[config.mk]
export PLATFORM = ihp-sg13g2
export DESIGN_NAME = img_addr_responder_flat
export DESIGN_NICKNAME = d
export VERILOG_FILES = /design/src/rtl/img_pkg.sv /design/src/rtl/img_addr_responder_if.sv /design/src/rtl/pix_fifo.sv /design/src/rtl/img_addr_responder.sv /design/src/flat_wrapper.sv
export SDC_FILE = /design/constraint.sdc
export NUM_CORES = 1
export LEC_CHECK = 0
export BUFFER_PORTS_ARGS = -buffer_cell sg13g2_buf_2
export CORE_MARGIN = 22
export CORE_UTILIZATION = 59
export DETAILED_ROUTE_END_ITERATION = 6
export PLACE_DENSITY = 0.82
export SYNTH_ARGS = -nofsm -noshare
export SYNTH_HDL_FRONTEND = slang
export SYNTH_SLANG_ARGS = --single-unit
[constraint.sdc]
create_clock -name clk -period 1.8 [get_ports clk]
set_input_delay 0.09 -clock clk [delete_from_list [all_inputs] [get_ports clk]]
set_output_delay 0.09 -clock clk [all_outputs]
set_load 0.01 [all_outputs]
[src/rtl/img_pkg.sv]
// Shared types and constants for the image address responder and its sweeper.
package img_pkg;

  localparam int unsigned IMG_WIDTH_DEF  = 41;
  localparam int unsigned IMG_HEIGHT_DEF = 50;
  localparam int unsigned SWEEP_X_DEF    = 25;
  localparam int unsigned SWEEP_Y_DEF    = 25;
  localparam int unsigned DATA_W_DEF     = 8;

  typedef logic [DATA_W_DEF-1:0] pix_t;

  typedef struct packed {
    pix_t data;
    logic last;
  } resp_t;

  // Width of a linear address covering a w x h image.
  function automatic int unsigned addr_w(input int unsigned w, input int unsigned h);
    return $clog2(w * h);
  endfunction

endpackage

[src/rtl/img_addr_responder_if.sv]
// Coordinate request, RAM read and pixel response signals of the responder.
interface img_addr_responder_if
  import img_pkg::*;
#(
  parameter int unsigned W_X    = $clog2(IMG_WIDTH_DEF),
  parameter int unsigned W_Y    = $clog2(IMG_HEIGHT_DEF),
  parameter int unsigned W_A    = addr_w(IMG_WIDTH_DEF, IMG_HEIGHT_DEF),
  parameter int unsigned DATA_W = DATA_W_DEF
) ();

  logic              addr_valid;
  logic              addr_ready;
  logic [W_X-1:0]    x;
  logic [W_Y-1:0]    y;

  logic              mem_rd_en;
  logic [W_A-1:0]    mem_addr;
  logic [DATA_W-1:0] mem_rdata;

  logic              pix_valid;
  logic              pix_ready;
  logic [DATA_W-1:0] pix_data;
  logic              pix_last;

  // Responder side.
  modport slave (
    input  addr_valid, x, y, mem_rdata, pix_ready,
    output addr_ready, mem_rd_en, mem_addr, pix_valid, pix_data, pix_last
  );

  // Sweeper / RAM / evaluator side.
  modport master (
    output addr_valid, x, y, mem_rdata, pix_ready,
    input  addr_ready, mem_rd_en, mem_addr, pix_valid, pix_data, pix_last
  );

endinterface

[src/rtl/pix_fifo.sv]
// Synchronous FIFO with occupancy count; push is visible on the following cycle.
module pix_fifo #(
  parameter int unsigned WIDTH = 9,
  parameter int unsigned DEPTH = 4,
  parameter int unsigned CNT_W = $clog2(DEPTH) + 1
) (
  input  logic             clk,
  input  logic             rst_n,
  input  logic             push,
  input  logic [WIDTH-1:0] wdata,
  input  logic             pop,
  output logic [WIDTH-1:0] rdata,
  output logic [CNT_W-1:0] count,
  output logic             empty
);

  localparam int unsigned PW = $clog2(DEPTH);

  logic [WIDTH-1:0] mem_q [DEPTH];
  logic [PW-1:0]    wr_ptr_q, wr_ptr_d;
  logic [PW-1:0]    rd_ptr_q, rd_ptr_d;
  logic [CNT_W-1:0] count_q, count_d;

  // Pointer and occupancy update; pointers wrap naturally (DEPTH is a power of two).
  always_comb begin
    wr_ptr_d = wr_ptr_q;
    rd_ptr_d = rd_ptr_q;
    count_d  = count_q;
    if (push) wr_ptr_d = wr_ptr_q + PW'(1);
    if (pop)  rd_ptr_d = rd_ptr_q + PW'(1);
    unique case ({push, pop})
      2'b10:   count_d = count_q + CNT_W'(1);
      2'b01:   count_d = count_q - CNT_W'(1);
      default: count_d = count_q;
    endcase
  end

  // Control state register.
  always_ff @(posedge clk or negedge rst_n) begin
    if (!rst_n) begin
      wr_ptr_q <= '0;
      rd_ptr_q <= '0;
      count_q  <= '0;
    end else begin
      wr_ptr_q <= wr_ptr_d;
      rd_ptr_q <= rd_ptr_d;
      count_q  <= count_d;
    end
  end

  // Storage array, no reset needed: occupancy gates every read.
  always_ff @(posedge clk) begin
    if (push) mem_q[wr_ptr_q] <= wdata;
  end

  assign rdata = mem_q[rd_ptr_q];
  assign count = count_q;
  assign empty = (count_q == '0);

endmodule

[src/rtl/img_addr_responder.sv]
// Converts (x, y) requests to image-RAM reads and returns pixels in order,
// tagging the last pixel of each SWEEP_X*SWEEP_Y window.
// Optional build macro OOB_CLAMP_EN: clamp out-of-range coordinates and raise
// a sticky err_oob; otherwise addresses wrap and err_oob is tied low.
module img_addr_responder
  import img_pkg::*;
#(
  parameter int unsigned IMG_WIDTH  = IMG_WIDTH_DEF,
  parameter int unsigned IMG_HEIGHT = IMG_HEIGHT_DEF,
  parameter int unsigned SWEEP_X    = SWEEP_X_DEF,
  parameter int unsigned SWEEP_Y    = SWEEP_Y_DEF,
  parameter int unsigned DATA_W     = DATA_W_DEF,
  parameter int unsigned FIFO_DEPTH = 4
) (
  input  logic                 clk,
  input  logic                 rst_n,
  img_addr_responder_if.slave  bus,
  output logic                 err_oob
);

  localparam int unsigned W_X   = $clog2(IMG_WIDTH);
  localparam int unsigned W_Y   = $clog2(IMG_HEIGHT);
  localparam int unsigned W_A   = addr_w(IMG_WIDTH, IMG_HEIGHT);
  localparam int unsigned WIN   = SWEEP_X * SWEEP_Y;
  localparam int unsigned W_WIN = (WIN > 1) ? $clog2(WIN) : 1;
  localparam int unsigned W_CNT = $clog2(FIFO_DEPTH) + 1;

  typedef struct packed {
    logic [DATA_W-1:0] data;
    logic              last;
  } rsp_t;

  logic             en_q, en_d;
  logic             inflight_q, inflight_d;
  logic             last_q, last_d;
  logic [W_WIN-1:0] win_q, win_d;

  logic             fire;
  logic             win_end;
  logic [W_X-1:0]   x_eff;
  logic [W_Y-1:0]   y_eff;
  logic [W_A-1:0]   addr_lin;
  logic [W_CNT-1:0] fifo_count;
  logic             fifo_empty;
  logic             pop;
  rsp_t             push_r;
  rsp_t             head_r;

`ifdef OOB_CLAMP_EN
  logic oob;
  logic err_q, err_d;

  // Clamp coordinates into the image and flag any out-of-range handshake.
  always_comb begin
    x_eff = bus.x;
    y_eff = bus.y;
    oob   = 1'b0;
    if (32'(bus.x) >= IMG_WIDTH) begin
      x_eff = W_X'(IMG_WIDTH - 1);
      oob   = 1'b1;
    end
    if (32'(bus.y) >= IMG_HEIGHT) begin
      y_eff = W_Y'(IMG_HEIGHT - 1);
      oob   = 1'b1;
    end
    err_d = err_q | (fire & oob);
  end

  // Sticky error register, cleared only by reset.
  always_ff @(posedge clk or negedge rst_n) begin
    if (!rst_n) err_q <= 1'b0;
    else        err_q <= err_d;
  end

  assign err_oob = err_q;
`else
  assign x_eff   = bus.x;
  assign y_eff   = bus.y;
  assign err_oob = 1'b0;
`endif

  assign addr_lin = W_A'(y_eff) * W_A'(IMG_WIDTH) + W_A'(x_eff);

  // Credit: a read launched last cycle already owns a FIFO slot.
  assign bus.addr_ready = en_q & ((fifo_count + W_CNT'(inflight_q)) < W_CNT'(FIFO_DEPTH));
  assign fire           = bus.addr_valid & bus.addr_ready;
  assign bus.mem_rd_en  = fire;
  assign bus.mem_addr   = fire ? addr_lin : '0;

  assign win_end = (win_q == W_WIN'(WIN - 1));

  // Next-state for enable, in-flight tracking, tag pipeline and window counter.
  always_comb begin
    en_d       = 1'b1;
    inflight_d = fire;
    last_d     = fire & win_end;
    win_d      = win_q;
    if (fire) win_d = win_end ? '0 : win_q + W_WIN'(1);
  end

  // Control registers.
  always_ff @(posedge clk or negedge rst_n) begin
    if (!rst_n) begin
      en_q       <= 1'b0;
      inflight_q <= 1'b0;
      last_q     <= 1'b0;
      win_q      <= '0;
    end else begin
      en_q       <= en_d;
      inflight_q <= inflight_d;
      last_q     <= last_d;
      win_q      <= win_d;
    end
  end

  assign push_r.data = bus.mem_rdata;
  assign push_r.last = last_q;
  assign pop         = bus.pix_valid & bus.pix_ready;

  pix_fifo #(
    .WIDTH ($bits(rsp_t)),
    .DEPTH (FIFO_DEPTH),
    .CNT_W (W_CNT)
  ) u_fifo (
    .clk   (clk),
    .rst_n (rst_n),
    .push  (inflight_q),
    .wdata (push_r),
    .pop   (pop),
    .rdata (head_r),
    .count (fifo_count),
    .empty (fifo_empty)
  );

  assign bus.pix_valid = ~fifo_empty;
  assign bus.pix_data  = fifo_empty ? '0 : head_r.data;
  assign bus.pix_last  = fifo_empty ? 1'b0 : head_r.last;

endmodule

[src/flat_wrapper.sv]
// flat-port wrapper written by rule: the top's interface ports become plain ports
module img_addr_responder_flat import img_pkg::*;
#(
  parameter int unsigned IMG_WIDTH  = IMG_WIDTH_DEF,
  parameter int unsigned IMG_HEIGHT = IMG_HEIGHT_DEF,
  parameter int unsigned SWEEP_X    = SWEEP_X_DEF,
  parameter int unsigned SWEEP_Y    = SWEEP_Y_DEF,
  parameter int unsigned DATA_W     = DATA_W_DEF,
  parameter int unsigned FIFO_DEPTH = 4
)
  (clk, rst_n, err_oob, bus_addr_valid, bus_x, bus_y, bus_mem_rdata, bus_pix_ready, bus_addr_ready, bus_mem_rd_en, bus_mem_addr, bus_pix_valid, bus_pix_data, bus_pix_last);
  img_addr_responder_if #(.W_X((6)), .W_Y((6)), .W_A((12)), .DATA_W(DATA_W)) bus_i ();
  input  logic clk;
  input  logic rst_n;
  output logic err_oob;
  input wire logic [$bits(bus_i.addr_valid)-1:0] bus_addr_valid;
  input wire logic [$bits(bus_i.x)-1:0] bus_x;
  input wire logic [$bits(bus_i.y)-1:0] bus_y;
  input wire logic [$bits(bus_i.mem_rdata)-1:0] bus_mem_rdata;
  input wire logic [$bits(bus_i.pix_ready)-1:0] bus_pix_ready;
  output wire logic [$bits(bus_i.addr_ready)-1:0] bus_addr_ready;
  output wire logic [$bits(bus_i.mem_rd_en)-1:0] bus_mem_rd_en;
  output wire logic [$bits(bus_i.mem_addr)-1:0] bus_mem_addr;
  output wire logic [$bits(bus_i.pix_valid)-1:0] bus_pix_valid;
  output wire logic [$bits(bus_i.pix_data)-1:0] bus_pix_data;
  output wire logic [$bits(bus_i.pix_last)-1:0] bus_pix_last;
  assign bus_i.addr_valid = bus_addr_valid;
  assign bus_i.x = bus_x;
  assign bus_i.y = bus_y;
  assign bus_i.mem_rdata = bus_mem_rdata;
  assign bus_i.pix_ready = bus_pix_ready;
  assign bus_addr_ready = bus_i.addr_ready;
  assign bus_mem_rd_en = bus_i.mem_rd_en;
  assign bus_mem_addr = bus_i.mem_addr;
  assign bus_pix_valid = bus_i.pix_valid;
  assign bus_pix_data = bus_i.pix_data;
  assign bus_pix_last = bus_i.pix_last;
  img_addr_responder #(.IMG_WIDTH(IMG_WIDTH), .IMG_HEIGHT(IMG_HEIGHT), .SWEEP_X(SWEEP_X), .SWEEP_Y(SWEEP_Y), .DATA_W(DATA_W), .FIFO_DEPTH(FIFO_DEPTH)) u_core (.clk(clk), .rst_n(rst_n), .bus(bus_i), .err_oob(err_oob));
endmodule
[ihp-sg13g2_excerpts/config.mk]
# Some lines of ihp-sg13g2/config.mk
# A value set with ?= is a default, which the design's own settings replace.
export DONT_USE_CELLS += \
sg13g2_lgcp_1 \
sg13g2_sighold \
sg13g2_slgcp_1 \
sg13g2_dfrbp_2
export IO_PLACER_V ?= Metal2
export IO_PLACER_H ?= Metal3
export CORE_MARGIN ?= 17.5
export PLACE_DENSITY ?= 0.65
export MIN_ROUTING_LAYER    ?= Metal2
export MAX_ROUTING_LAYER    ?= Metal5
[ihp-sg13g2_excerpts/tech.lef]
# Some lines of ihp-sg13g2/lef/sg13g2_tech.lef
LAYER Metal1
  TYPE ROUTING ;
  DIRECTION HORIZONTAL ;
  PITCH 0.42 ;
  WIDTH 0.16 ;
END Metal1
LAYER Metal2
  TYPE ROUTING ;
  DIRECTION VERTICAL ;
  PITCH 0.48 ;
  WIDTH 0.20 ;
END Metal2
LAYER Metal3
  TYPE ROUTING ;
  DIRECTION HORIZONTAL ;
  PITCH 0.42 ;
  WIDTH 0.20 ;
END Metal3
LAYER Metal4
  TYPE ROUTING ;
  DIRECTION VERTICAL ;
  PITCH 0.48 ;
  WIDTH 0.20 ;
END Metal4
LAYER Metal5
  TYPE ROUTING ;
  DIRECTION HORIZONTAL ;
  PITCH 0.42 ;
  WIDTH 0.20 ;
END Metal5
# Some lines of ihp-sg13g2/lef/sg13g2_stdcell.lef
SITE CoreSite
  CLASS CORE ;
  SIZE 0.48 BY 3.78 ;
END CoreSite
[ihp-sg13g2_excerpts/setRC.tcl]
# Some lines of ihp-sg13g2/setRC.tcl
# Resistance in kohm and capacitance in pF, per um of wire. Final timing uses extracted values instead.
set_layer_rc -layer Metal2 -resistance 2.53519E-03 -capacitance 1.69121E-04
set_layer_rc -layer Metal3 -resistance 1.54329E-03 -capacitance 1.82832E-04
set_layer_rc -layer Metal4 -resistance 6.31424E-04 -capacitance 1.66454E-04
set_layer_rc -layer Metal5 -resistance 6.84051E-04 -capacitance 8.57431E-05
set_wire_rc -signal -resistance 2.07259E-03 -capacitance 1.73072E-04
set_wire_rc -clock -resistance 2.48603E-03 -capacitance 1.44812E-04
[ihp-sg13g2_excerpts/cells.lib]
/* An excerpt, not the whole library; the values are those that the flow read. Cells: for some kinds
   of gate, the type with the most instances after synthesis (run 1). Some cells of the worst setup
   path after layout (run 1) are included. Delay tables are given for some arcs of that path. The
   other tables are samples, cut to their first index points. Other cells, attributes and tables are
   omitted. */
/* ihp-sg13g2/lib/sg13g2_stdcell_typ_1p20V_25C.lib */
library (sg13g2_stdcell_typ_1p20V_25C) {
  delay_model : table_lookup;
  capacitive_load_unit (1,pf);
  leakage_power_unit : "1pW";
  time_unit : "1ns";
  voltage_unit : "1V";
  input_threshold_pct_fall : 50;
  input_threshold_pct_rise : 50;
  nom_temperature : 25;
  nom_voltage : 1.2;
  output_threshold_pct_fall : 50;
  output_threshold_pct_rise : 50;
  slew_lower_threshold_pct_fall : 20;
  slew_lower_threshold_pct_rise : 20;
  slew_upper_threshold_pct_fall : 80;
  slew_upper_threshold_pct_rise : 80;
  operating_conditions (sg13g2_stdcell_typ_1p20V_25C) {
    process : 1;
    temperature : 25;
    voltage : 1.2;
  }
  lu_table_template (TIMING_DELAY_7x7ds1) {
    variable_1 : input_net_transition;
    variable_2 : total_output_net_capacitance;
  }
  power_lut_template (passive_POWER_7x1ds1) {
    variable_1 : input_transition_time;
  }
  cell (sg13g2_a21oi_1) {
    area : 9.072;
    pin (Y) {
      direction : "output";
      function : "!((A1*A2)+B1)";
      timing () {
        related_pin : "A2";
        timing_sense : negative_unate;
        timing_type : combinational;
        cell_rise (TIMING_DELAY_7x7ds1) {
          index_1 ("0.0186, 0.0966, 0.174, 0.3294, 0.6408, 1.263, 2.5074");
          index_2 ("0.001, 0.0234, 0.039, 0.0648, 0.108, 0.18, 0.3");
          values ( \
            "0.0549455, 0.186451, 0.276798, 0.42621, 0.675843, 1.09195, 1.7847", \
            "0.0831245, 0.219637, 0.310125, 0.459486, 0.709508, 1.12567, 1.81979", \
            "0.100136, 0.247476, 0.338835, 0.488364, 0.738427, 1.15533, 1.84734", \
            "0.12236, 0.296557, 0.393826, 0.546295, 0.796906, 1.21322, 1.90683", \
            "0.149599, 0.375366, 0.487611, 0.654506, 0.914106, 1.33362, 2.02739", \
            "0.180584, 0.486707, 0.627909, 0.826543, 1.11728, 1.56075, 2.26428", \
            "0.221985, 0.635455, 0.826465, 1.08257, 1.43728, 1.94731, 2.70578" \
          );
        }
      }
    }
    pin (A1) {
      direction : "input";
      capacitance : 0.00301392;
      rise_capacitance : 0.00298592;
      fall_capacitance : 0.00304192;
    }
    pin (A2) {
      direction : "input";
      capacitance : 0.00304949;
      rise_capacitance : 0.00309582;
      fall_capacitance : 0.00300316;
    }
    pin (B1) {
      direction : "input";
      capacitance : 0.00287829;
      rise_capacitance : 0.0029488;
      fall_capacitance : 0.00280779;
    }
  }
  cell (sg13g2_and3_1) {
    area : 12.7008;
    pin (X) {
      direction : "output";
      function : "(A*B*C)";
      timing () {
        related_pin : "B";
        timing_sense : positive_unate;
        timing_type : combinational;
        cell_fall (TIMING_DELAY_7x7ds1) {
          index_1 ("0.0186, 0.0966, 0.174, 0.3294, 0.6408, 1.263, 2.5074");
          index_2 ("0.001, 0.0234, 0.039, 0.0648, 0.108, 0.18, 0.3");
          values ( \
            "0.0656577, 0.1233, 0.158554, 0.216025, 0.312122, 0.472035, 0.738394", \
            "0.102498, 0.161188, 0.196473, 0.254147, 0.350312, 0.510173, 0.776378", \
            "0.126763, 0.187159, 0.222501, 0.280332, 0.376346, 0.536444, 0.802641", \
            "0.161503, 0.22569, 0.261164, 0.319097, 0.415339, 0.575236, 0.841622", \
            "0.20901, 0.28044, 0.316142, 0.374215, 0.47055, 0.62985, 0.896479", \
            "0.266823, 0.351106, 0.388785, 0.446504, 0.542639, 0.702145, 0.968107", \
            "0.333945, 0.437544, 0.479415, 0.539161, 0.636429, 0.795597, 1.06211" \
          );
        }
      }
    }
    pin (A) {
      direction : "input";
      capacitance : 0.00253572;
      rise_capacitance : 0.0025286;
      fall_capacitance : 0.00254283;
    }
    pin (B) {
      direction : "input";
      capacitance : 0.00251441;
      rise_capacitance : 0.00255653;
      fall_capacitance : 0.00247229;
    }
    pin (C) {
      direction : "input";
      capacitance : 0.00252248;
      rise_capacitance : 0.00257661;
      fall_capacitance : 0.00246835;
    }
  }
  cell (sg13g2_buf_1) {
    area : 7.2576;
    pin (X) {
      direction : "output";
      function : "A";
      timing () {
        related_pin : "A";
        timing_sense : positive_unate;
        timing_type : combinational;
        cell_fall (TIMING_DELAY_7x7ds1) {
          index_1 ("0.0186, 0.0966, 0.174, 0.3294, 0.6408, 1.263, 2.5074");
          index_2 ("0.001, 0.0234, 0.039, 0.0648, 0.108, 0.18, 0.3");
          values ( \
            "0.0526983, 0.107891, 0.142774, 0.200168, 0.296146, 0.455843, 0.722237", \
            "0.0854813, 0.142136, 0.177085, 0.234525, 0.330515, 0.491617, 0.756459", \
            "0.105421, 0.163464, 0.198522, 0.256115, 0.352066, 0.511884, 0.778005", \
            "0.132725, 0.194589, 0.229552, 0.287209, 0.383192, 0.54323, 0.809102", \
            "0.16867, 0.237272, 0.27227, 0.32979, 0.425438, 0.585066, 0.851331", \
            "0.212305, 0.292907, 0.329177, 0.387075, 0.482603, 0.641712, 0.908017", \
            "0.262584, 0.362418, 0.402889, 0.463657, 0.559591, 0.719389, 0.985341" \
          );
        }
      }
    }
    pin (A) {
      direction : "input";
      capacitance : 0.00226339;
      rise_capacitance : 0.00229273;
      fall_capacitance : 0.00223405;
    }
  }
  cell (sg13g2_dfrbpq_1) {
    area : 48.9888;
    cell_leakage_power : 510.516;
    pin (Q) {
      direction : "output";
      function : "IQ";
    }
    pin (CLK) {
      direction : "input";
      capacitance : 0.00276968;
      rise_capacitance : 0.00296935;
      fall_capacitance : 0.00253673;
      internal_power () {
        rise_power (passive_POWER_7x1ds1) {
          index_1 ("0.0186, 0.0966, 0.174");
          values ( \
            "0.0110468, 0.0106605, 0.0106869" \
          );
        }
      }
    }
    pin (D) {
      direction : "input";
      capacitance : 0.00141962;
      rise_capacitance : 0.00140953;
      fall_capacitance : 0.00142972;
    }
    pin (RESET_B) {
      direction : "input";
      capacitance : 0.00508666;
      rise_capacitance : 0.00509659;
      fall_capacitance : 0.00507838;
    }
    ff (IQ,IQN) {
      clear : "RESET_B'";
      clocked_on : "CLK";
      next_state : "D";
    }
  }
  cell (sg13g2_mux2_1) {
    area : 18.144;
    cell_leakage_power : 246.339;
    pin (X) {
      direction : "output";
      function : "(!S*A0)+(S*A1)";
    }
    pin (A0) {
      direction : "input";
      capacitance : 0.00278055;
      rise_capacitance : 0.00282301;
      fall_capacitance : 0.00273808;
    }
    pin (A1) {
      direction : "input";
      capacitance : 0.00288461;
      rise_capacitance : 0.0029269;
      fall_capacitance : 0.00284232;
    }
    pin (S) {
      direction : "input";
      capacitance : 0.00505031;
      rise_capacitance : 0.00509659;
      fall_capacitance : 0.00500403;
    }
  }
  cell (sg13g2_nor2_1) {
    area : 7.2576;
    cell_leakage_power : 82.9235;
    pin (Y) {
      direction : "output";
      function : "!(A+B)";
    }
    pin (A) {
      direction : "input";
      capacitance : 0.00304068;
      rise_capacitance : 0.00301218;
      fall_capacitance : 0.00306918;
    }
    pin (B) {
      direction : "input";
      capacitance : 0.00291906;
      rise_capacitance : 0.00299277;
      fall_capacitance : 0.00284534;
    }
  }
  cell (sg13g2_xnor2_1) {
    area : 14.5152;
    cell_leakage_power : 194.767;
    pin (Y) {
      direction : "output";
      function : "!(A^B)";
    }
    pin (A) {
      direction : "input";
      capacitance : 0.00562179;
      rise_capacitance : 0.00565498;
      fall_capacitance : 0.0055886;
    }
    pin (B) {
      direction : "input";
      capacitance : 0.00508831;
      rise_capacitance : 0.00510961;
      fall_capacitance : 0.00506701;
    }
  }
}
# Word-level counts from Yosys, hierarchy flattened
# Memory sizes are Yosys's and may differ from the RTL's.
# Cells that the tools add are included.
op_classes:
  addsub: 7
  multipliers: 1
  magnitude_cmp: 1
  n_eq_ne: 3
  mux: 7
  bitwise_logic: 5
  n_reduce_logical: 2
op_table:
  columns: ["op", "count"]
  rows:
  - ["$add A12 B6 Y12", 1]
  - ["$mul A6 B6 Y12 const B", 1]
  - ["$mux W12", 1]
  - ["$add A10 B1 Y10 const B", 1]
  - ["$eq A10 B10 Y1 const B", 1]
  - ["$mux W10", 1]
  - ["$mux W8", 1]
  - ["$pmux W3 S2", 1]
  - ["$add A2 B1 Y2 const B", 2]
  - ["$and A1 B1 Y1", 4]
  - ["$add A3 B1 Y3", 1]
  - ["$add A3 B1 Y3 const B", 1]
  - ["$logic_not A3 Y1", 1]
  - ["$lt A3 B3 Y1 const B", 1]
  - ["$mux W1", 3]
  - ["$sub A3 B1 Y3 const B", 1]
  - ["$eq A2 B1 Y1 const B", 1]
  - ["$eq A2 B2 Y1 const B", 1]
  - ["$reduce_bool A2 Y1", 1]
  - ["$not A1 Y1", 1]
word_totals:
  ff_bits: 20
  ramBits: 36
  input_bits: 24
  output_inout_bits: 25
  word_cells: 34
  n_memories: 1
mem_list:
  columns: ["name", "words", "word_bits", "read_ports", "rd_clocked_by_memory_dff", "wr", "line_no", "source"]
  rows:
  - ["u_core.u_fifo.mem_q", 4, 9, 1, 0, 1, "pix_fifo.sv:19", "logic [WIDTH-1:0] mem_q [DEPTH];"]

# Logic depth before layout (Yosys ltp)
# Gate-level depths: netlist (run 1).
logic_depth:
  depth_word: 5
  depth_mapped: 11
  depth_no_buf: 9

# Cells and area by module
# From an unflattened synthesis (run 1), not the netlist that was laid out.
hier_totals:
  cells_unflattened: 381
  hier_area_um2: 6631.4
modules_own_cells:
  columns: ["mod", "n_inst", "cells_per_inst", "area_per_inst_um2"]
  rows:
  - ["pix_fifo", 1, 120, 3503.6]
  - ["img_addr_responder", 1, 261, 3127.8]

# Least setup slack after synthesis (run 1)
# No wires, ideal clock.
synth_path:
  path_type: "reg2reg"
  startpoint: "reg u_core.u_fifo.count_q[1] (netlist: u_core.u_fifo.count[1])"
  endpoint: "reg u_core.win_q[9]"
  setup_time_ns: 0.121
  t_arrival_ns: 1.285
  t_required_ns: 1.679
  path_slack_ns: 0.395
  path_stages_with_launch: 12
  path_buffers: 2
  period_less_slack_ns: 1.405
  path_cell_list: "dfrbpq_1 -> buf_4 -> nand3_1 -> xor2_1 -> and2_1 -> nand2_1 -> inv_2 -> and4_1 -> buf_2 -> nand4_1 -> xnor2_1 -> nor2_1"
synth_between:
  elab_chain_cells: 4
synth_rtl:
  columns: ["item", "line_no", "source"]
  rows:
  - ["start, declared", "pix_fifo.sv:22", "logic [CNT_W-1:0] count_q, count_d;"]
  - ["start signal, assigned", "pix_fifo.sv:47", "count_q <= count_d;"]
  - ["$add A3 B1 Y3", "img_addr_responder.sv:85", "assign bus.addr_ready = en_q & ((fifo_count + W_CNT'(inflight_q)) < W_CNT'(FIFO_DEPTH));"]
  - ["$lt A3 B3 Y1", "img_addr_responder.sv:85", null]
  - ["$and A1 B1 Y1", "img_addr_responder.sv:85", null]
  - ["via bus_addr_ready", "flat_wrapper.sv:21", "output wire logic [$bits(bus_i.addr_ready)-1:0] bus_addr_ready;"]
  - ["$and A1 B1 Y1", "img_addr_responder.sv:86", "assign fire = bus.addr_valid & bus.addr_ready;"]
  - ["via bus_mem_rd_en", "flat_wrapper.sv:22", "output wire logic [$bits(bus_i.mem_rd_en)-1:0] bus_mem_rd_en;"]
  - ["end signal, assigned", "img_addr_responder.sv:112", "win_q <= win_d;"]
  - ["end, declared", "img_addr_responder.sv:36", "logic [W_WIN-1:0] win_q, win_d;"]
# The timed path passes the listed nets, and every way through them passes these cells.
# A chain may end at the register's enable or synchronous reset.

# Final worst setup path (run 1)
layout_path:
  startpoint: "in bus_y[3]"
  endpoint: "out bus_mem_addr[9]"
layout_between:
  elab_chain_cells: 3
layout_rtl:
  columns: ["item", "line_no", "source"]
  rows:
  - ["start, declared", "flat_wrapper.sv:18", "input wire logic [$bits(bus_i.y)-1:0] bus_y;"]
  - ["$mul A6 B6 Y12", "img_addr_responder.sv:82", "assign addr_lin = W_A'(y_eff) * W_A'(IMG_WIDTH) + W_A'(x_eff);"]
  - ["$add A12 B6 Y12", "img_addr_responder.sv:82", null]
  - ["$mux W12", "img_addr_responder.sv:88", "assign bus.mem_addr = fire ? addr_lin : '0;"]
  - ["end, declared", "flat_wrapper.sv:23", "output wire logic [$bits(bus_i.mem_addr)-1:0] bus_mem_addr;"]
# Every way passes these cells.

# Use of the excerpt's cells after synthesis (run 1)
synth_cells_by_type:
  columns: ["cell", "count", "total_area_um2"]
  rows:
  - ["dfrbpq_1", 56, 2743.4]
  - ["mux2_1", 39, 707.6]
  - ["nor2_1", 34, 246.8]
  - ["xnor2_1", 31, 450.0]
  - ["a21oi_1", 22, 199.6]
  - ["buf_1", 19, 137.9]
  - ["and3_1", 3, 38.1]
  - ["other types (32)", 195, 2251.4]
  - ["all cells", 399, 6774.7]

# Cell delays on the worst setup path of the routed design (run 1)
# Extracted parasitics: loads include the wires, and delays are computed at the effective capacitance, not at the whole load.
layout_launch:
  path_type: "in2out"
  input_arrival_ns: 0.0900
layout_arcs:
  columns: ["cell", "arc", "edge_in_out", "input_wire_delay_ns", "input_slew_ns", "load_pF", "cell_delay_ns", "t_out_ns"]
  rows:
  - ["buf_2", "A to X", "fall to fall", 0.0000, 0.0001, 0.0391, 0.1025, 0.1925]
  - ["buf_1", "A to X", "fall to fall", 0.0004, 0.0718, 0.0256, 0.1362, 0.3291]
  - ["buf_1", "A to X", "fall to fall", 0.0002, 0.0857, 0.0343, 0.1616, 0.4909]
  - ["buf_1", "A to X", "fall to fall", 0.0002, 0.1119, 0.0225, 0.1440, 0.6351]
  - ["inv_1", "A to Y", "fall to rise", 0.0001, 0.0785, 0.0278, 0.1299, 0.7652]
  - ["nand3_1", "B to Y", "rise to fall", 0.0002, 0.1222, 0.0036, 0.1023, 0.8676]
  - ["o21ai_1", "B1 to Y", "fall to rise", 0.0000, 0.0794, 0.0037, 0.0560, 0.9236]
  - ["a22oi_1", "B1 to Y", "rise to fall", 0.0000, 0.0815, 0.0036, 0.0721, 0.9958]
  - ["a21oi_1", "A2 to Y", "fall to rise", 0.0000, 0.0731, 0.0098, 0.1276, 1.1234]
  - ["nand3_1", "C to Y", "rise to fall", 0.0001, 0.1104, 0.0063, 0.1197, 1.2432]
  - ["and3_1", "B to X", "fall to fall", 0.0000, 0.1094, 0.0072, 0.1228, 1.3660]
  - ["nor3_2", "B to Y", "fall to rise", 0.0001, 0.0347, 0.0076, 0.0993, 1.4654]
  - ["buf_2", "A to X", "rise to rise", 0.0001, 0.0898, 0.0134, 0.1094, 1.5749]
layout_capture:
  t_arrival_ns: 1.5750
  t_required_ns: 1.7100
  path_slack_ns: 0.1350

==> impl_metrics.ini, run 1 <==
[sta]
slew_violations = 0
finalSetupViolations = 0
setup_ws_ns = 0.135
slew_headroom = 0.840
min_period_ns = 1.67
rsz0062_at_grt = false
drv_fanout = 0
max_freq_mhz = 601
setup_tns_ns = 0
worst_slew_pin_slew_ns = 0.400
fin_crit_sh = 0.925
fin_skew_ns = 0.00577
finalHoldViolations = 0

[critical_path]
crit_type = input pin to primary output
rrSetupSlack_ns = 0.38
required_ns = 1.71
arrival_ns = 1.58
r2r_start = u_core.u_fifo.count[1]$_DFFE_PN0P_
slowest_stage = buf_1
critPathCapture = bus_mem_addr[9]
start_kind = input pin
r2r-end = u_core.win_q[9]$_DFFE_PN0P_
cpMostUsedCell = buf_1
cpPeakStageDelay_ns = 0.16
cp-end-kind = primary output
worst_r2r_path_depth = 9
cp-startpoint = bus_y[3]
worstPathMaxFanout = 7
crit_chain = buf_2 > buf_1 > buf_1 > buf_1 > inv_1 > nand3_1 > o21ai_1 > a22oi_1 > a21oi_1 > nand3_1 > and3_1 > nor3_2 > buf_2

[run]
cap_viol_max_count = 0

[final_layout]
final_nets = 524
drive_gt1_frac = 0.143
antenna_cells = 0
syn2layout_area_growth_pct = 11.1

[clock_network]
clk_latency_ns = 0.23
cts_buffers = 9
path_clk_slew_ns = 0.05
cts_tree = done
cts_num_sinks = 56
cts_hold_buf = 0
cts_buffer_depth = 2
htree_levels = 3
cts-root-buf = buf_4

[die]
dieArea_um2 = 22800
coreArea_um2 = 11300
rows = 28
initial_core_util = 0.598
nWellTaps = 0
die_h_um = 151
ios = 49
die_x_um = 151

[status]
status = complete, no violations

[grt]
overflow = 0
grtUsageTotal = 0.0725
grt_pass1_vias = 3101
grt_pass1_wl_um = 19000
antenna_found_initial = 0
grt_max_degree = 9

[synthesis]
ys.warnings.count = 1
synth_flop_cell = dfrbpq_1
yosys.area.top_type = dfrbpq_1
synthTopCellsByArea = dfrbpq_1 (40%), mux2_1 (10%), xnor2_1 (6.6%), mux4_1 (5.1%), nor2_1 (3.6%)
synth.top_cell.area_share = 0.405
synth_cells = 399
syn_area_um2 = 6770
synth.yosys.seq_area_share = 0.405
syn_area_per_cell_um2 = 17.0
ys_types = 39
synth-seq-cells = 56

[route]
firstDrtPassIters = 4
dr_total_vias = 3094
drtIter0Drc = 186
final_antenna_net_count = 0
wl_um = 11800
wl_per_cell_um = 23.8
drc = 0
via_per_inst = 6.21

[placement]
port_buffers = 47
dp_slack_ns = 0.0987
hpwl_um = 9390
gp_congestion = 0.532

[worst_hold_path]
hp-start = bus_mem_rdata[1]
holdCritPathClass = input pin to register
hold-path-cell-count = 2

[power]
ir_drop_v = 0.00549
p_leak_nw = 281
power_density_nw_per_um2 = 582
per-layer routing:
metal	routed length (um)	share of wire	GRT usage	vias up
Metal5	0	0	0	-
Metal2	6350	0.54	0.194	1389
Metal1	-	-	-	1604
Metal4	569	0.048	0.00208	0
Metal3	4930	0.42	0.105	101
cells in the final DEF (no fill, tap or decap), types with 4 or more instances in the layout:
cell type   n
a22oi_1     6
buf_4      10
tiehi      37
mux4_1      9
or2_1       7
buf_1      38
a21oi_1    22
dfrbpq_1   56
xor2_1      8
nand2_1    25
and4_1      4
nor2b_1    12
buf_2      50
nand4_1     7
a221oi_1    6
mux2_1     39
nor3_1     14
o21ai_1    17
inv_1      10
and2_1      7
nor2_1     34
nand3_1    23
xnor2_1    31
logic make-up after synthesis:
group,count (synthesis),synth area share
simple gates,153,0.204
flops,56,0.405
compound gates,55,0.0827
mux,48,0.155
buf+inv,46,0.0675
xor+xnor,39,0.0836
other cells,2,0.00214
worst max-delay path, delay by kind of cell:
| family | cells | cell delay (ns) |
|---|---|---|
| buffers and inverters | 6 | 0.78 |
| and+or+nand+nor | 4 | 0.44 |
| AOI/OAI and AO/OA | 3 | 0.26 |
cells in the mapped netlist, types with 2 or more instances:
master	instances
nand3_1	23
buf_1	19
o21ai_1	17
a221oi_1	6
xnor2_1	31
buf_8	3
dfrbpq_1	56
mux2_1	39
a22oi_1	6
and4_1	4
a21o_1	2
buf_2	6
nor2b_1	12
xor2_1	8
nand2_1	25
nor3_1	14
mux4_1	9
nand3b_1	3
and3_1	3
nor3_2	2
nor2_1	34
nand4_1	7
nand2_2	3
nand2b_1	3
a21oi_1	22
nor4_1	3
or2_1	7
buf_4	6
and2_1	7
inv_1	10
stage by stage:
step,utilization,power [mW],cell area [um2],hold slack (ns),std cells
2_1_floorplan,-,3.59,7040,0.187,435
3_3_place_gp,0.649,3.91,7350,0.283,486
3_5_place_dp,0.649,3.98,7350,0.300,486
4_1_cts,0.661,4.41,7480,0.0553,495
5_1_grt,0.664,4.59,7530,0.0434,498
6_report,0.664,4.38,7530,0.0661,498
registers in the layout, summed over array words and instances (netlist names):
register	count
u_core.en_q	1
u_core.inflight_q	1
u_core.last_q	1
u_core.u_fifo.count	3
u_core.u_fifo.mem_q	36
u_core.u_fifo.rd_ptr_q	2
u_core.u_fifo.wr_ptr_q	2
u_core.win_q	10
worst min-delay path by stage:
| stage | to | slack, ns |
|---|---|---|
| after detailed placement | u_core.win_q[3]$_DFFE_PN0P_ | 0.30 |
| after CTS | u_core.u_fifo.mem_q[2][2]$_DFFE_PP_ | 0.06 |
| after global placement | u_core.win_q[1]$_DFFE_PN0P_ | 0.28 |
| final | u_core.u_fifo.mem_q[2][2]$_DFFE_PP_ | 0.07 |
| after floorplan | u_core.en_q$_DFF_PN0_ | 0.19 |
| after global routing | u_core.u_fifo.mem_q[2][2]$_DFFE_PP_ | 0.04 |
where the power goes:
| group | internal [mW] | switching [mW] |
|---|---|---|
| Clock | 0.184 | 0.245 |
| Sequential | 2.34 | 0.242 |
| Combinational | 0.823 | 0.544 |
| Total | 3.35 | 1.03 |
cell type report:
class	count	area (um2)
tie cells	38	276
fillers	545	3800
repair buffers	89	744
flip-flops and latches	56	2740
multi-input cells	295	3570
clock buffers	9	131
inverters	11	61.7
timing repair:
action / 4_1_cts / 5_1_grt
endpoints found under the setup margin: 0 / 5
setup buffers: 0 / 3
resized for setup: 0 / 1
hold endpoints to repair: 0 / 0
No activity file was read; power rests on OpenSTA's default activity.
==> run 2: changes to the inputs <==
- CORE_UTILIZATION: 59 -> 45
- PLACE_DENSITY: 0.82 -> unset
==> run 2 against run 1 <==
Sequential cell count did not move. Sequential share of layout area is essentially flat. First-iteration DRC count fell by 38%. Fmax rose by 1.4%. Final cell count did not move. Clock skew down 0.0043 ns. Critical path type unchanged.
==> impl_metrics.ini, run 2 (synthesized netlist as in run 1, its figures left out) <==
[route]
firstDrtPassIters = 4
wl_um = 11600
wl_metal3_um = 5170
drtIter0Drc = 116
final_antenna_net_count = 0
dr_total_vias = 2931
via_per_inst = 5.89
wl_metal4_um = 242
drt-metal2-wl_um = 6240
wl_per_cell_um = 23.4
drc = 0

[final_layout]
fillers = 852
drive_gt1_frac = 0.149
syn2layout_area_growth_pct = 11.2
finalInstanceArea_um2 = 7530
final_cell_mix = dfrbpq_1 (56), buf_2 (53), mux2_1 (39)
final_util = 0.509
antenna_cells = 0
largest_reg_flops = 36
regMostFlops = u_core.u_fifo.mem_q
final_nets = 524
final_common_cell = dfrbpq_1

[critical_path]
worstPathMaxFanout = 8
start_kind = input pin
critPathBufInv = 4
arrival_ns = 1.55
cpLargestDelayFamily = buffers and inverters
cpPeakStageDelay_ns = 0.18
required_ns = 1.71
cp_num_cells = 12
slowest_stage = buf_1
cp-end-kind = primary output
worst_r2r_path_depth = 9
crit_type = input pin to primary output
crit_chain = buf_2 > buf_1 > buf_1 > nand2b_1 > mux2_1 > o21ai_1 > a22oi_1 > a21oi_1 > nand3_1 > and3_1 > nor3_2 > buf_2

[clock_network]
clk_latency_ns = 0.23
cts_num_sinks = 56
cts_buffer_depth = 2
cts-root-buf = buf_4
cts_tree = done
cts_buffers = 9
path_clk_slew_ns = 0.05
htree_levels = 3
cts_hold_buf = 0

[die]
rows = 32
dieArea_um2 = 27800
ios = 49
nWellTaps = 0
initial_core_util = 0.458
die_x_um = 167
die_h_um = 167
coreArea_um2 = 14800

[grt]
grtUsageTotal = 0.0577
grt_max_degree = 9
grt_pass1_vias = 3095
grt_pass1_wl_um = 19000
antenna_found_initial = 0
overflow = 0

[placement]
hpwl_um = 9290
placed_cell_area_um2 = 7380
port_buffers = 47
gp_congestion = 0.509

[run]
cap_viol_max_count = 0

[sta]
max_freq_mhz = 609
finalSetupViolations = 0
min_period_ns = 1.64
slew_violations = 0
fin_skew_ns = 0.00149
fin_crit_sh = 0.912
finalHoldViolations = 0
setup_tns_ns = 0
rsz0062_at_grt = false
worst_slew_pin_slew_ns = 0.296
drv_fanout = 0
slew_headroom = 0.882

[status]
status = complete, no violations

[power]
p_leak_nw = 491
ir_drop_v = 0.0112
power_density_nw_per_um2 = 578

[worst_hold_path]
holdCritPathClass = input pin to register
hold-path-cell-count = 2
-- run 2: changes by cell type in the layout (fill, tap and decap cells not counted) --
cell and change:
buf_2 +3, buf_1 -3
-- run 2: metal layers --
layer / up-vias / share of wire / GRT usage
Metal1: 1601 / - / -
Metal2: 1280 / 0.54 / 0.147
Metal3: 50 / 0.44 / 0.0892
Metal4: 0 / 0.021 / 0.00129
Metal5: - / 0 / 0
-- run 2: path summary, 6_finish.rpt --
path,startpoint,end,slack (ns)
worst max-delay path,bus_y[3],bus_mem_addr[9],0.16
worst min-delay path,bus_mem_rdata[6],u_core.u_fifo.mem_q[2][7]$_DFFE_PP_,0.07
worst max register to register,u_core.u_fifo.count[1]$_DFFE_PN0P_,u_core.win_q[9]$_DFFE_PN0P_,0.37
worst min register to register,u_core.win_q[3]$_DFFE_PN0P_,u_core.win_q[3]$_DFFE_PN0P_,0.30
max in group asynchronous,rst_n,u_core.u_fifo.count[0]$_DFFE_PN0P_,1.40
min in group asynchronous,rst_n,u_core.inflight_q$_DFF_PN0_,0.11
-- run 2: power breakdown --
part / total, mW / switching [mW] / internal [mW]
clock: 0.429 / 0.245 / 0.184
sequential: 2.58 / 0.234 / 2.34
combinational: 1.35 / 0.520 / 0.825
-- run 2: through the flow --
step / hold WS, ns / std cells / total power [mW] / setup WS (ns)
4_1_cts: 0.0538 / 497 / 4.39 / 0.0804
5_1_grt: 0.0457 / 498 / 4.59 / 0.00297
6_report: 0.0665 / 498 / 4.35 / 0.159
3_3_place_gp: 0.288 / 488 / 3.92 / 0.0919
2_1_floorplan: 0.187 / 435 / 3.59 / 0.395
3_5_place_dp: 0.289 / 488 / 3.96 / 0.0803
-- run 2: final cells by class --
| type | count | area [um2] | area share |
|---|---|---|---|
| Multi-Input combinational cell | 295 | 3570 | 0.474 |
| Timing Repair Buffer | 89 | 749 | 0.0995 |
| Clock buffer | 9 | 131 | 0.0173 |
| Sequential cell | 56 | 2740 | 0.364 |
| Inverter | 11 | 61.7 | 0.00819 |
| Tie cell | 38 | 276 | 0.0366 |
-- run 2: repair_timing --
action,CTS,global route
endpoints found under the setup margin,0,6
setup buffers,0,1
resized for setup,0,2
